`src/rtl/pipe_control_unit.sv`:
```
// Pipeline control unit: opcode decode, ID->EX->MEM->WB control shifting, load-use stall and IF/ID flush.
// Define PIPE_CTRL_HAZARD_EN to enable load-use stall detection and the stall counter.
module pipe_control_unit #(
  parameter int REG_W = 5,
  parameter int CNT_W = 16
) (
  input  logic             clk,
  input  logic             reset,
  input  logic [5:0]       opcode,
  input  logic [REG_W-1:0] id_rs,
  input  logic [REG_W-1:0] id_rt,
  input  logic [REG_W-1:0] id_wreg,
  input  logic             br_taken,
  output logic             stall,
  output logic             ifid_flush,
  output logic             ex_RegDst,
  output logic             ex_ALUSrc,
  output logic             ex_Branch_Beq,
  output logic             ex_Branch_Bne,
  output logic             ex_jump,
  output logic [1:0]       ex_ALUOp,
  output logic             mem_MemRead,
  output logic             mem_MemWrite,
  output logic             wb_MemtoReg,
  output logic             wb_RegWrite,
  output logic [REG_W-1:0] wb_wreg,
  output logic [CNT_W-1:0] stall_count
);

  localparam logic [5:0] OP_R    = 6'b000000;
  localparam logic [5:0] OP_ADDI = 6'b001000;
  localparam logic [5:0] OP_LW   = 6'b100011;
  localparam logic [5:0] OP_SW   = 6'b101011;
  localparam logic [5:0] OP_ANDI = 6'b001100;
  localparam logic [5:0] OP_BEQ  = 6'b000100;
  localparam logic [5:0] OP_BNE  = 6'b000101;
  localparam logic [5:0] OP_J    = 6'b000010;

  typedef struct packed {
    logic       reg_dst;
    logic       alu_src;
    logic       beq;
    logic       bne;
    logic       jump;
    logic [1:0] alu_op;
    logic       mem_read;
    logic       mem_write;
    logic       mem_to_reg;
    logic       reg_write;
  } ctrl_t;

  ctrl_t            dec;
  logic             dec_known;
  ctrl_t            idex_d, idex_q;
  logic [REG_W-1:0] idex_wreg_d, idex_wreg_q;
  logic             exmem_mem_read_q, exmem_mem_write_q, exmem_mem_to_reg_q, exmem_reg_write_q;
  logic [REG_W-1:0] exmem_wreg_q;
  logic             memwb_mem_to_reg_q, memwb_reg_write_q;
  logic [REG_W-1:0] memwb_wreg_q;

  always_comb begin
    dec       = '0;
    dec_known = 1'b1;
    case (opcode)
      OP_R:    begin dec.reg_dst = 1'b1; dec.reg_write = 1'b1; dec.alu_op = 2'b10; end
      OP_ADDI: begin dec.alu_src = 1'b1; dec.reg_write = 1'b1; dec.alu_op = 2'b00; end
      OP_LW:   begin
        dec.alu_src    = 1'b1;
        dec.mem_read   = 1'b1;
        dec.mem_to_reg = 1'b1;
        dec.reg_write  = 1'b1;
        dec.alu_op     = 2'b00;
      end
      OP_SW:   begin dec.alu_src = 1'b1; dec.mem_write = 1'b1; dec.alu_op = 2'b00; end
      OP_ANDI: begin dec.alu_src = 1'b1; dec.reg_write = 1'b1; dec.alu_op = 2'b11; end
      OP_BEQ:  begin dec.beq = 1'b1; dec.alu_op = 2'b01; end
      OP_BNE:  begin dec.bne = 1'b1; dec.alu_op = 2'b01; end
      OP_J:    begin dec.jump = 1'b1; end
      default: dec_known = 1'b0;
    endcase
  end

`ifdef PIPE_CTRL_HAZARD_EN
  logic uses_rt;
  logic hazard;
  logic [CNT_W-1:0] stall_count_q;

  // rt is only a true source operand for R-type, sw and the branches.
  assign uses_rt = (opcode == OP_R) || (opcode == OP_SW) ||
                   (opcode == OP_BEQ) || (opcode == OP_BNE);
  assign hazard  = idex_q.mem_read && (idex_wreg_q != '0) &&
                   ((idex_wreg_q == id_rs) || ((idex_wreg_q == id_rt) && uses_rt));
  assign stall   = hazard && !br_taken && !reset;

  always_ff @(posedge clk or posedge reset) begin
    if (reset)
      stall_count_q <= '0;
    else if (stall && (stall_count_q != '1))
      stall_count_q <= stall_count_q + 1'b1;
  end
  assign stall_count = stall_count_q;
`else
  logic hazard_unused;
  assign hazard_unused = ^{id_rs, id_rt};
  assign stall         = 1'b0;
  assign stall_count   = '0;
`endif

  assign ifid_flush = !reset && (br_taken || ((opcode == OP_J) && !stall));

  // Unknown opcodes become a full bubble, destination index included.
  always_comb begin
    idex_d      = dec;
    idex_wreg_d = dec_known ? id_wreg : '0;
    if (br_taken || stall) begin
      idex_d      = '0;
      idex_wreg_d = '0;
    end
  end

  always_ff @(posedge clk or posedge reset) begin
    if (reset) begin
      idex_q             <= '0;
      idex_wreg_q        <= '0;
      exmem_mem_read_q   <= 1'b0;
      exmem_mem_write_q  <= 1'b0;
      exmem_mem_to_reg_q <= 1'b0;
      exmem_reg_write_q  <= 1'b0;
      exmem_wreg_q       <= '0;
      memwb_mem_to_reg_q <= 1'b0;
      memwb_reg_write_q  <= 1'b0;
      memwb_wreg_q       <= '0;
    end else begin
      idex_q             <= idex_d;
      idex_wreg_q        <= idex_wreg_d;
      exmem_mem_read_q   <= idex_q.mem_read;
      exmem_mem_write_q  <= idex_q.mem_write;
      exmem_mem_to_reg_q <= idex_q.mem_to_reg;
      exmem_reg_write_q  <= idex_q.reg_write;
      exmem_wreg_q       <= idex_wreg_q;
      memwb_mem_to_reg_q <= exmem_mem_to_reg_q;
      memwb_reg_write_q  <= exmem_reg_write_q;
      memwb_wreg_q       <= exmem_wreg_q;
    end
  end

  assign ex_RegDst     = idex_q.reg_dst;
  assign ex_ALUSrc     = idex_q.alu_src;
  assign ex_Branch_Beq = idex_q.beq;
  assign ex_Branch_Bne = idex_q.bne;
  assign ex_jump       = idex_q.jump;
  assign ex_ALUOp      = idex_q.alu_op;
  assign mem_MemRead   = exmem_mem_read_q;
  assign mem_MemWrite  = exmem_mem_write_q;
  assign wb_MemtoReg   = memwb_mem_to_reg_q;
  assign wb_RegWrite   = memwb_reg_write_q;
  assign wb_wreg       = memwb_wreg_q;

endmodule

```
`config.mk`:
```
export PLATFORM = ihp-sg13g2
export DESIGN_NAME = pipe_control_unit
export DESIGN_NICKNAME = d
export VERILOG_FILES = /design/src/rtl/pipe_control_unit.sv
export SDC_FILE = /design/constraint.sdc
export NUM_CORES = 1
export LEC_CHECK = 0
export BUFFER_PORTS_ARGS = -buffer_cell sg13g2_buf_2
export CAP_MARGIN = 10
export CORE_UTILIZATION = 49
export DETAILED_ROUTE_END_ITERATION = 10
export HOLD_SLACK_MARGIN = 0.1
export PLACE_DENSITY = 0.9
export SYNTH_ARGS = -nofsm -noshare
export SYNTH_HDL_FRONTEND = slang
export SYNTH_SLANG_ARGS = --single-unit
export TNS_END_PERCENT = 5
```
`constraint.sdc`:
```
create_clock -name clk -period 1.3 [get_ports clk]
set_input_delay 0.065 -clock clk [delete_from_list [all_inputs] [get_ports clk]]
set_output_delay 0.065 -clock clk [all_outputs]
set_load 0.005 [all_outputs]
```
======== Word level (Yosys, flattened, before mapping) ========
Index checks and enable logic that the tools add are counted.
Widths: inputs -> output; s select.
cells by class
  $lt $le $gt $ge ......................... 0
  equality and inequality tests ........... 7
  reductions and logical operators ........ 8
  multiplexer cells ....................... 13
  bitwise operators ....................... 0
  $mul .................................... 0
  add/subtract/negate cells ............... 0
  divide/modulo/power cells ............... 0
  shift-type cells ........................ 0
operators with widths
  kind                count
  $eq 6x3->1 const B  2
  $eq 6x4->1 const B  2
  $eq 6x6->1 const B  2
  $mux 11             1
  $mux 5              2
  $mux 1              9
  $reduce_or 4->1     2
  $reduce_or 8->1     1
  $eq 6x2->1 const B  1
  $logic_not 6->1     1
  $pmux 2 s3          1
  $reduce_or 2->1     1
  $logic_and 1x1->1   1
  $logic_not 1->1     1
  $logic_or 1x1->1    1
storage, ports and cells
  bits in read-only memories .............. 0
  logic and storage cells ................. 47
  bits of input ports ..................... 24
  bits in latches ......................... 0
  memory bits (writable) .................. 0
  memories ................................ 0
  output and inout bits ................... 34
  register bits ........................... 32

======== Depth between registers and ports, before layout ========
Gate-level depths: netlist of the first run.
  word-level depth ........................ 5
  mapped depth ............................ 4
  gate-level depth less buffers ........... 3

======== Worst setup path after synthesis of the first run ========
No wires, ideal clock.
  kind .................................... input to register
  start point ............................. input opcode[3]
  end point ............................... register idex_wreg_q[0]
  slack ................................... 0.717 ns
  arrival ................................. 0.461 ns
  stages .................................. 4
  setup time .............................. 0.123 ns
  cell sequence ........................... buf_8 nand2b_2 a21o_2 a21oi_1
on the way
  word-level cells in the longest chain between the ends .. 5
ends and longest elaborated chain
  element                             line  text
  from (decl)                         9     input logic [5:0] opcode,
  $eq 6x2->1 (tied with other cells)  64    case (opcode)
  $reduce_or 8->1 (no line) (*)       -
  $mux 1 (*)                          64
  $mux 5 (*)                          114   idex_wreg_d = dec_known ? id_wreg : '0;
  $mux 5 (*)                          115   if (br_taken || stall) begin
  net idex_wreg_d[0]                  55    logic [REG_W-1:0] idex_wreg_d, idex_wreg_q;
  to (signal assigned)                135   idex_wreg_q <= idex_wreg_d;
  to (decl)                           55
Mark *: on every way through the listed nets, which the timed path passes. The rest lies on a longest branch.

==> results_dict.tcl, run 1 <==
set metrics [dict create \
    clock_skew_ns 0.002236 \
    grt_pass1_vias 777 \
    core_area_um2 3861 \
    fin_util 0.7002 \
    clkTransAtPathRegs_ns 0.04 \
    cts.path.max_buffers 2 \
    relSlewSlack 0.9110 \
    drive_gt1_frac 0.2821 \
    drc_errors 0 \
    io_pins 58 \
    synthCells 93 \
    total_power_mw 1.680 \
    place.gp.congestion 0.5458 \
    clock_latency_ns 0.21 \
    drtIter0Drc 48 \
    finalCritPeriodShare 0.9328 \
    detail-route-antenna-nets 0 \
    portBuffers 30 \
    critPathMaxFanout 4 \
    routed_wl_um 3426 \
    antenna_cells 0 \
    dieHeight_um 99.11 \
    cap_violations 0 \
    crit_type "input pin to register" \
    cts_tree "built" \
    drv_fanout 0 \
    max_clock_freq_mhz 824.7 \
    globalRouteTotalUtil 0.05292 \
    tapCellCount 0 \
    synth_seq_cells 30 \
    grt_max_degree 9 \
    grt_overflow 0 \
    final_cell_mix "buf_2, dfrbpq_1, dlygate4sd3_1" \
    tns_ns 0 \
    antenna_found_initial 0 \
    viasPerCell 4.750 \
    avgSynthCellArea_um2 21.66 \
    yosysSeqAreaShare 0.7297 \
    hpwl_um 2456 \
    run_status "complete, no violations" \
    grt_setup_unrepaired "false" \
    setup_viol 0 \
    start_kind "input pin" \
    syn-cell-area_um2 2014 \
    yosysWarningCount 1 \
    htreeDepth 3 \
    final_nets 180 \
    period_minus_slack_ns 1.213 \
    cp_data_required_time_ns 1.37 \
    worst_slack_ns 0.08740 \
    post_drt_wl_per_cell_um 21.96 \
    layout_commonest_cell "buf_2" \
    p_per_area_nw_per_um2 621.5 \
    cts_resized 0 \
    finalHoldViolCount 0 \
    synthDistinctLibCells 21 \
    synth_top_area_cell "dfrbpq_1" \
    cp-end-kind "register" \
    numClockSinks 30 \
    synth_top_area_frac 0.7297 \
    crit_arrival_ns 1.28 \
    cts-buffers-inserted 9 \
    postCtsSetupRepairBufs 0 \
    grt_pass1_wl_um 5162 \
    ctsHoldBuffers 20 \
    area_growth_pct 34.23 \
    clock_tree.root_cell "buf_2" \
    hold_path.class "input pin to asynchronous set/reset pin" \
    power.leakage_nw 94.03 \
    peakVddDrop_mv 2.326 \
    die_area_um2 9823 \
    dp_slack_ns 0.5710 \
    initial_utilization 0.5216 \
    rows 16 \
    drtPass1Iterations 4 \
    die_w_um 99.11 \
    yosys-top-cells-area "dfrbpq_1, buf_1, a21oi_1" \
    tightest_slew_ns 0.2231 \
    via_count 741 \
    drv_slew 0 \
]
[cell families after synthesis]
group,count (synthesis),synth area share
flops,30,0.7297
simple gates,26,0.1153
buf+inv,24,0.09099
compound gates,11,0.05314
xor+xnor,1,0.007207
other cells,1,0.003604
[cell usage after synthesis]
master / number
a21oi_1: 7
inv_1: 4
tielo: 1
buf_8: 1
nor2_2: 1
and2_1: 1
nand3_1: 3
a22oi_1: 1
buf_1: 19
nand3b_1: 1
o21ai_1: 2
dfrbpq_1: 30
nor2b_2: 1
nand2_1: 6
nor2_1: 8
a21o_2: 1
nand2b_2: 1
nor3_2: 1
or2_1: 1
nor3_1: 2
xor2_1: 1
[layer usage]
layer / global-route usage / wire [um] / vias to the layer above
Metal5: 0 / 0 / -
Metal4: 0.003049 / 119 / 0
Metal3: 0.07896 / 1480 / 25
Metal2: 0.1372 / 1826 / 305
Metal1: - / - / 411
[sequential cells by signal, indices dropped and copies added (netlist names), 2 cells and up]
register	cells
ex_ALUOp	2
exmem_wreg_q	5
idex_q	3
idex_wreg_q	5
wb_wreg	5
[critical path: stages]
cell and delay [ns]:
dlygate4sd3_1 0.36, buf_2 0.10, nor3_2 0.13, nand3b_1 0.12, dlygate4sd3_1 0.40, nor3_1 0.09
[final timing paths]
path                            endpoint  cells after the start  slack, ns               start
max                        ex_Branch_Bne                      6       0.09            br_taken
min                              ex_jump                      2       0.13               reset
max reg2reg                  wb_MemtoReg                      0       1.00  exmem_mem_to_reg_q
min reg2reg                 mem_MemWrite                      0       0.20           idex_q[2]
max in group asynchronous     wb_wreg[1]                      4       0.79               reset
min in group clk               ex_RegDst                      4       0.13           opcode[5]
[metrics by stage]
stage	hold slack [ns]	cell area (um2)	cells
detailed placement	0.1845	2284	125
global route	0.1057	2703	156
CTS	0.1148	2703	156
finish	0.1297	2703	156
floorplan	0.1209	2130	109
global placement	0.1843	2284	125
[final cells by class]
class                      count  area, um2
inverter                       4      21.77
clock buffer                   9      81.65
fill                         163       1158
timing repair buffer          56      642.3
clock inverter                 2      10.89
tie                           17      123.4
sequential                    30       1470
multi-input combinational     38      353.8
[power breakdown]
group	switching (mW)	internal, mW
clock network	0.176	0.140
logic	0.0495	0.0521
registers	0.00151	1.26
Note: power is estimated with default switching activity, not from simulation.
==> run 2, diff against run 1 <==
--- a/config.mk
+++ b/config.mk
@@ -7,6 +7,7 @@
 export LEC_CHECK = 0
 export BUFFER_PORTS_ARGS = -buffer_cell sg13g2_buf_2
 export CAP_MARGIN = 10
+export CORE_MARGIN = 24
 export CORE_UTILIZATION = 49
 export DETAILED_ROUTE_END_ITERATION = 10
 export HOLD_SLACK_MARGIN = 0.1
==> run 2 against run 1 <==
  * Critical path depth stayed put
  * Clock power barely moved
  * Critical path type unchanged
  * Sequential cell count unchanged
  * Fmax up 0.37%
  * Largest cell class unchanged
  * Setup slack gained 0.0044 ns
==> results_dict.tcl, run 2 (synthesis results as in run 1) <==
set metrics [dict create \
    cts.path.max_buffers 2 \
    final_nets 178 \
    io_pins 58 \
    critical_path_buf_inv_count 3 \
    cp_data_required_time_ns 1.38 \
    area_growth_pct 33.06 \
    relSlewSlack 0.9185 \
    worst_path_most_repeated_cell "dlygate4sd3_1" \
    p_per_area_nw_per_um2 626.8 \
    critPathMaxFanout 4 \
    postCtsSetupRepairBufs 0 \
    layout_commonest_cell "buf_2" \
    clock_latency_ns 0.21 \
    power_switching_uw 228.7 \
    clkTransAtPathRegs_ns 0.04 \
    drc_errors 0 \
    drv_slew 0 \
    crit_path_max_incr_delay_ns 0.41 \
    portBuffers 30 \
    grt_pass1_wl_um 5731 \
    viasPerCell 4.805 \
    power.share.clock 0.189 \
    holdPathStages 4 \
    setup_viol 0 \
    antenna_found_initial 0 \
    rows 16 \
    routed_wl_um 3707 \
    drive_gt1_frac 0.2857 \
    crit_type "input pin to register" \
    p_int_mw 1.451 \
    fin_util 0.6941 \
    core_area_um2 3861 \
    grt_overflow 0 \
    antenna_cells 0 \
    run_status "complete, no violations" \
    start_kind "input pin" \
    cp_slowest_cell "dlygate4sd3_1" \
    drtPass1Iterations 4 \
    place.gp.congestion 0.5207 \
    cts_tree "built" \
    hold_path.class "input pin to register" \
    tapCellCount 0 \
    swShare 0.1362 \
    post_drt_wl_per_cell_um 24.07 \
    dpl_cell_area_um2 2277 \
    drtIter0Drc 58 \
    pwr-share-comb 0.060 \
    power_frac_seq 0.752 \
    tightest_slew_ns 0.2042 \
    final_cell_mix "buf_2, dfrbpq_1, dlygate4sd3_1" \
    max_clock_freq_mhz 827.7 \
    cap_violations 0 \
    crit_cells 6 \
    globalRouteTotalUtil 0.04451 \
    layout.cells.non_filler 154 \
    cp_top_family "buffers and inverters" \
    die_w_um 112.1 \
    htreeDepth 3 \
    grt_max_degree 9 \
    clock_skew_ns 0.004474 \
    dieHeight_um 112.1 \
    clock_tree.root_cell "buf_2" \
    cp-end-kind "register" \
    crit_arrival_ns 1.29 \
    grt_pass1_vias 777 \
    finalCritPeriodShare 0.9294 \
    period_minus_slack_ns 1.208 \
    initial_utilization 0.5216 \
    via_count 740 \
    power.leakage_nw 93.92 \
    final_cell_area_um2 2680 \
    path_cells "dlygate4sd3_1 > buf_2 > nor3_2 > nand3b_1 > dlygate4sd3_1 > nor3_1" \
    tns_ns 0 \
    drv_fanout 0 \
    die_area_um2 12570 \
    grt_setup_unrepaired "false" \
    finalHoldViolCount 0 \
    cts-buffers-inserted 9 \
    r2r_cells 0 \
    numClockSinks 30 \
    detail-route-antenna-nets 0 \
    peakVddDrop_mv 2.798 \
    hpwl_um 2645 \
    placed_cells_incl_taps 124 \
]
-- run 2: per-stage QoR --
step | power (mW) | hold WS, ns | setup slack (ns)
floorplan | 1.325 | 0.1209 | 0.5088
global placement | 1.343 | 0.1842 | 0.5243
detailed placement | 1.346 | 0.1842 | 0.5134
CTS | 1.687 | 0.1163 | 0.1687
global route | 1.737 | 0.1275 | 0.02552
finish | 1.680 | 0.1347 | 0.09182
-- run 2: worst paths after layout --
check	to	slack, ns	start
hold / removal	ex_RegDst	0.13	opcode[5]
setup / recovery	ex_Branch_Bne	0.09	br_taken
max in group asynchronous	exmem_mem_to_reg_q	0.88	reset
hold reg to reg	wb_wreg[2]	0.19	exmem_wreg_q[2]
setup reg to reg	exmem_wreg_q[2]	1.00	idex_wreg_q[2]
min in group asynchronous	ex_jump	0.14	reset
-- run 2: timing repair --
action / CTS / global route
resized for setup: 0 / 0
hold endpoints to repair: 12 / 0
endpoints found under the setup margin: 0 / 0
hold buffers: 19 / 0
-- run 2: routing by layer --
metal   up-vias  GRT usage  wire length [um]
Metal2      325     0.1084              1849
Metal3        9    0.07364              1797
Metal1      406          -                 -
Metal5        -          0                 0
Metal4        0          0                60
-- run 2: tightest hold or removal path, delay by kind of cell --
kind	cells	cell delay (ns)
and+or+nand+nor	3	0.16
buffers and inverters	1	0.08
-- run 2: layout make-up --
class | instances | area (um2)
Tie cell | 17 | 123.4
Sequential cell | 30 | 1470
Clock buffer | 9 | 81.65
Fill cell | 167 | 1181
Timing Repair Buffer | 54 | 618.7
Clock inverter | 2 | 10.89
Inverter | 4 | 21.77
Multi-Input combinational cell | 38 | 353.8
-- run 2: power by group through the flow --
stage	Clock (mW)	Sequential, mW	Combinational (mW)
2_1_floorplan	0	1.28	0.0460
3_3_place_gp	0	1.28	0.0635
3_5_place_dp	0	1.28	0.0669
4_1_cts	0.331	1.26	0.0937
5_1_grt	0.365	1.26	0.112
6_report	0.317	1.26	0.100
==> run 3, diff against run 2 <==
--- a/config.mk
+++ b/config.mk
@@ -5,7 +5,7 @@
 export SDC_FILE = /design/constraint.sdc
 export NUM_CORES = 1
 export LEC_CHECK = 0
-export BUFFER_PORTS_ARGS = -buffer_cell sg13g2_buf_2
+export BUFFER_PORTS_ARGS = -buffer_cell sg13g2_buf_4
 export CAP_MARGIN = 10
 export CORE_MARGIN = 24
 export CORE_UTILIZATION = 49
==> run 3 against run 2 <==
  * Routed wire length rose by 10%
  * Critical path depth did not move
  * Sequential share of layout area fell by 3.1 points
  * Highest routed layer unchanged
  * Clock-buffer cell count did not move
  * Sequential cell count did not move
  * Utilization rose by 4.2 points
  * Register-to-register slack barely moved
  * Clock power rose by 2%
  * Critical endpoint is now ex_jump
  * First-iteration DRC count rose by 29%
==> results_dict.tcl, run 3 (synthesis results as in run 1) <==
set metrics [dict create \
    run_status "complete, no violations" \
    drtIter0Drc 75 \
    grt_overflow 0 \
    post_drt_wl_per_cell_um 26.52 \
    power_switching_uw 238.5 \
    rr_endpoint "wb_MemtoReg" \
    crit_arrival_ns 1.30 \
    fin_util 0.7364 \
    pwr-share-comb 0.068 \
    critical_path_buf_inv_count 3 \
    drv_slew 0 \
    cp_top_family "buffers and inverters" \
    start_kind "input pin" \
    initial_utilization 0.5216 \
    crit_path_max_incr_delay_ns 0.37 \
    final_nets 178 \
    die_area_um2 12570 \
    grt_pass1_wl_um 6177 \
    antenna_cells 0 \
    reg2reg_from "exmem_mem_to_reg_q" \
    swShare 0.1403 \
    reg2reg_slack_ns 1.00 \
    portBuffers 30 \
    tapCellCount 0 \
    globalRouteTotalUtil 0.04832 \
    core_area_um2 3861 \
    period_minus_slack_ns 1.208 \
    htreeDepth 3 \
    peakVddDrop_mv 6.644 \
    dieHeight_um 112.1 \
    r2r_cells 0 \
    clock_skew_ns 0.004862 \
    clock_latency_ns 0.21 \
    area_growth_pct 41.17 \
    grt_pass1_vias 811 \
    fin_hold_ws_ns 0.1509 \
    die_w_um 112.1 \
    crit_type "input pin to register" \
    rows 16 \
    cts.path.max_buffers 2 \
    cp_slowest_cell "dlygate4sd3_1" \
    power.leakage_nw 88.70 \
    clkTransAtPathRegs_ns 0.05 \
    cap_violations 0 \
    p_int_mw 1.462 \
    cts_tree "built" \
    power_frac_seq 0.742 \
    drive_gt1_frac 0.2857 \
    viasPerCell 5.000 \
    critPathMaxFanout 6 \
    drc_errors 0 \
    via_count 770 \
    tns_ns 0 \
    detail-route-antenna-nets 0 \
    io_pins 58 \
    tightest_slew_ns 0.2251 \
    hold_path.class "input pin to asynchronous set/reset pin" \
    hpwl_um 2757 \
    clock_tree.root_cell "buf_2" \
    crit_cells 6 \
    finalHoldViolCount 0 \
    drv_fanout 0 \
    grt_max_degree 9 \
    cts-buffers-inserted 9 \
    finalCritPeriodShare 0.9296 \
    place.gp.congestion 0.5208 \
    numClockSinks 30 \
    antenna_found_initial 0 \
    setup_viol 0 \
    p_per_area_nw_per_um2 598.1 \
    path_cells "dlygate4sd3_1 > buf_4 > nor2_1 > nand3_1 > nor2_1 > dlygate4sd3_1" \
    cp_data_required_time_ns 1.40 \
    drtPass1Iterations 4 \
    relSlewSlack 0.9102 \
    grt_setup_unrepaired "false" \
    routed_wl_um 4084 \
    max_clock_freq_mhz 827.5 \
    fill_cells 154 \
    cp-end-kind "register" \
    power.share.clock 0.190 \
    final_cell_mix "dfrbpq_1, buf_4, dlygate4sd3_1" \
]
-- run 3: stage by stage --
stage | std cells | setup slack (ns) | area (um2) | power, mW
3_3_place_gp | 124 | 0.5288 | 2440 | 1.355
2_1_floorplan | 109 | 0.5088 | 2130 | 1.325
6_report | 154 | 0.09154 | 2843 | 1.701
5_1_grt | 154 | 0.03269 | 2843 | 1.757
3_5_place_dp | 124 | 0.5130 | 2440 | 1.358
4_1_cts | 154 | 0.1923 | 2843 | 1.711
-- run 3: worst max-delay path by stage --
stage | startpoint | endpoint
after CTS | br_taken | ex_ALUOp[0]
after detailed placement | opcode[3] | idex_wreg_q[1]
after floorplan | reset | ex_ALUOp[0]
after global placement | opcode[3] | idex_wreg_q[4]
after global routing | opcode[0] | ex_jump
final | opcode[0] | ex_jump
-- run 3: routing by layer --
layer	GRT usage	up-vias	wire length, um
Metal1	-	409	-
Metal3	0.07625	13	1891
Metal2	0.1209	348	2106
Metal5	0	-	0
Metal4	0.001526	0	85
-- run 3: layout make-up --
| type | count | area [um2] | area share |
|---|---|---|---|
| Clock inverter | 2 | 10.89 | 0.003829 |
| Timing Repair Buffer | 54 | 782.0 | 0.2750 |
| Clock buffer | 9 | 81.65 | 0.02872 |
| Inverter | 4 | 21.77 | 0.007658 |
| Tie cell | 17 | 123.4 | 0.04340 |
| Sequential cell | 30 | 1470 | 0.5169 |
| Multi-Input combinational cell | 38 | 353.8 | 0.1244 |
-- run 3: power groups by stage --
stage / Clock [mW] / Combinational, mW / Sequential (mW)
floorplan: 0 / 0.0460 / 1.28
global placement: 0 / 0.0755 / 1.28
detailed placement: 0 / 0.0785 / 1.28
CTS: 0.343 / 0.106 / 1.26
global route: 0.371 / 0.126 / 1.26
finish: 0.323 / 0.115 / 1.26
-- run 3: repair_timing --
action / in CTS / in global routing
gates resized for setup: 0 / 0
hold buffers: 19 / 0
setup endpoints to repair: 0 / 0
setup buffers: 0 / 0
hold endpoints to repair: 12 / 0
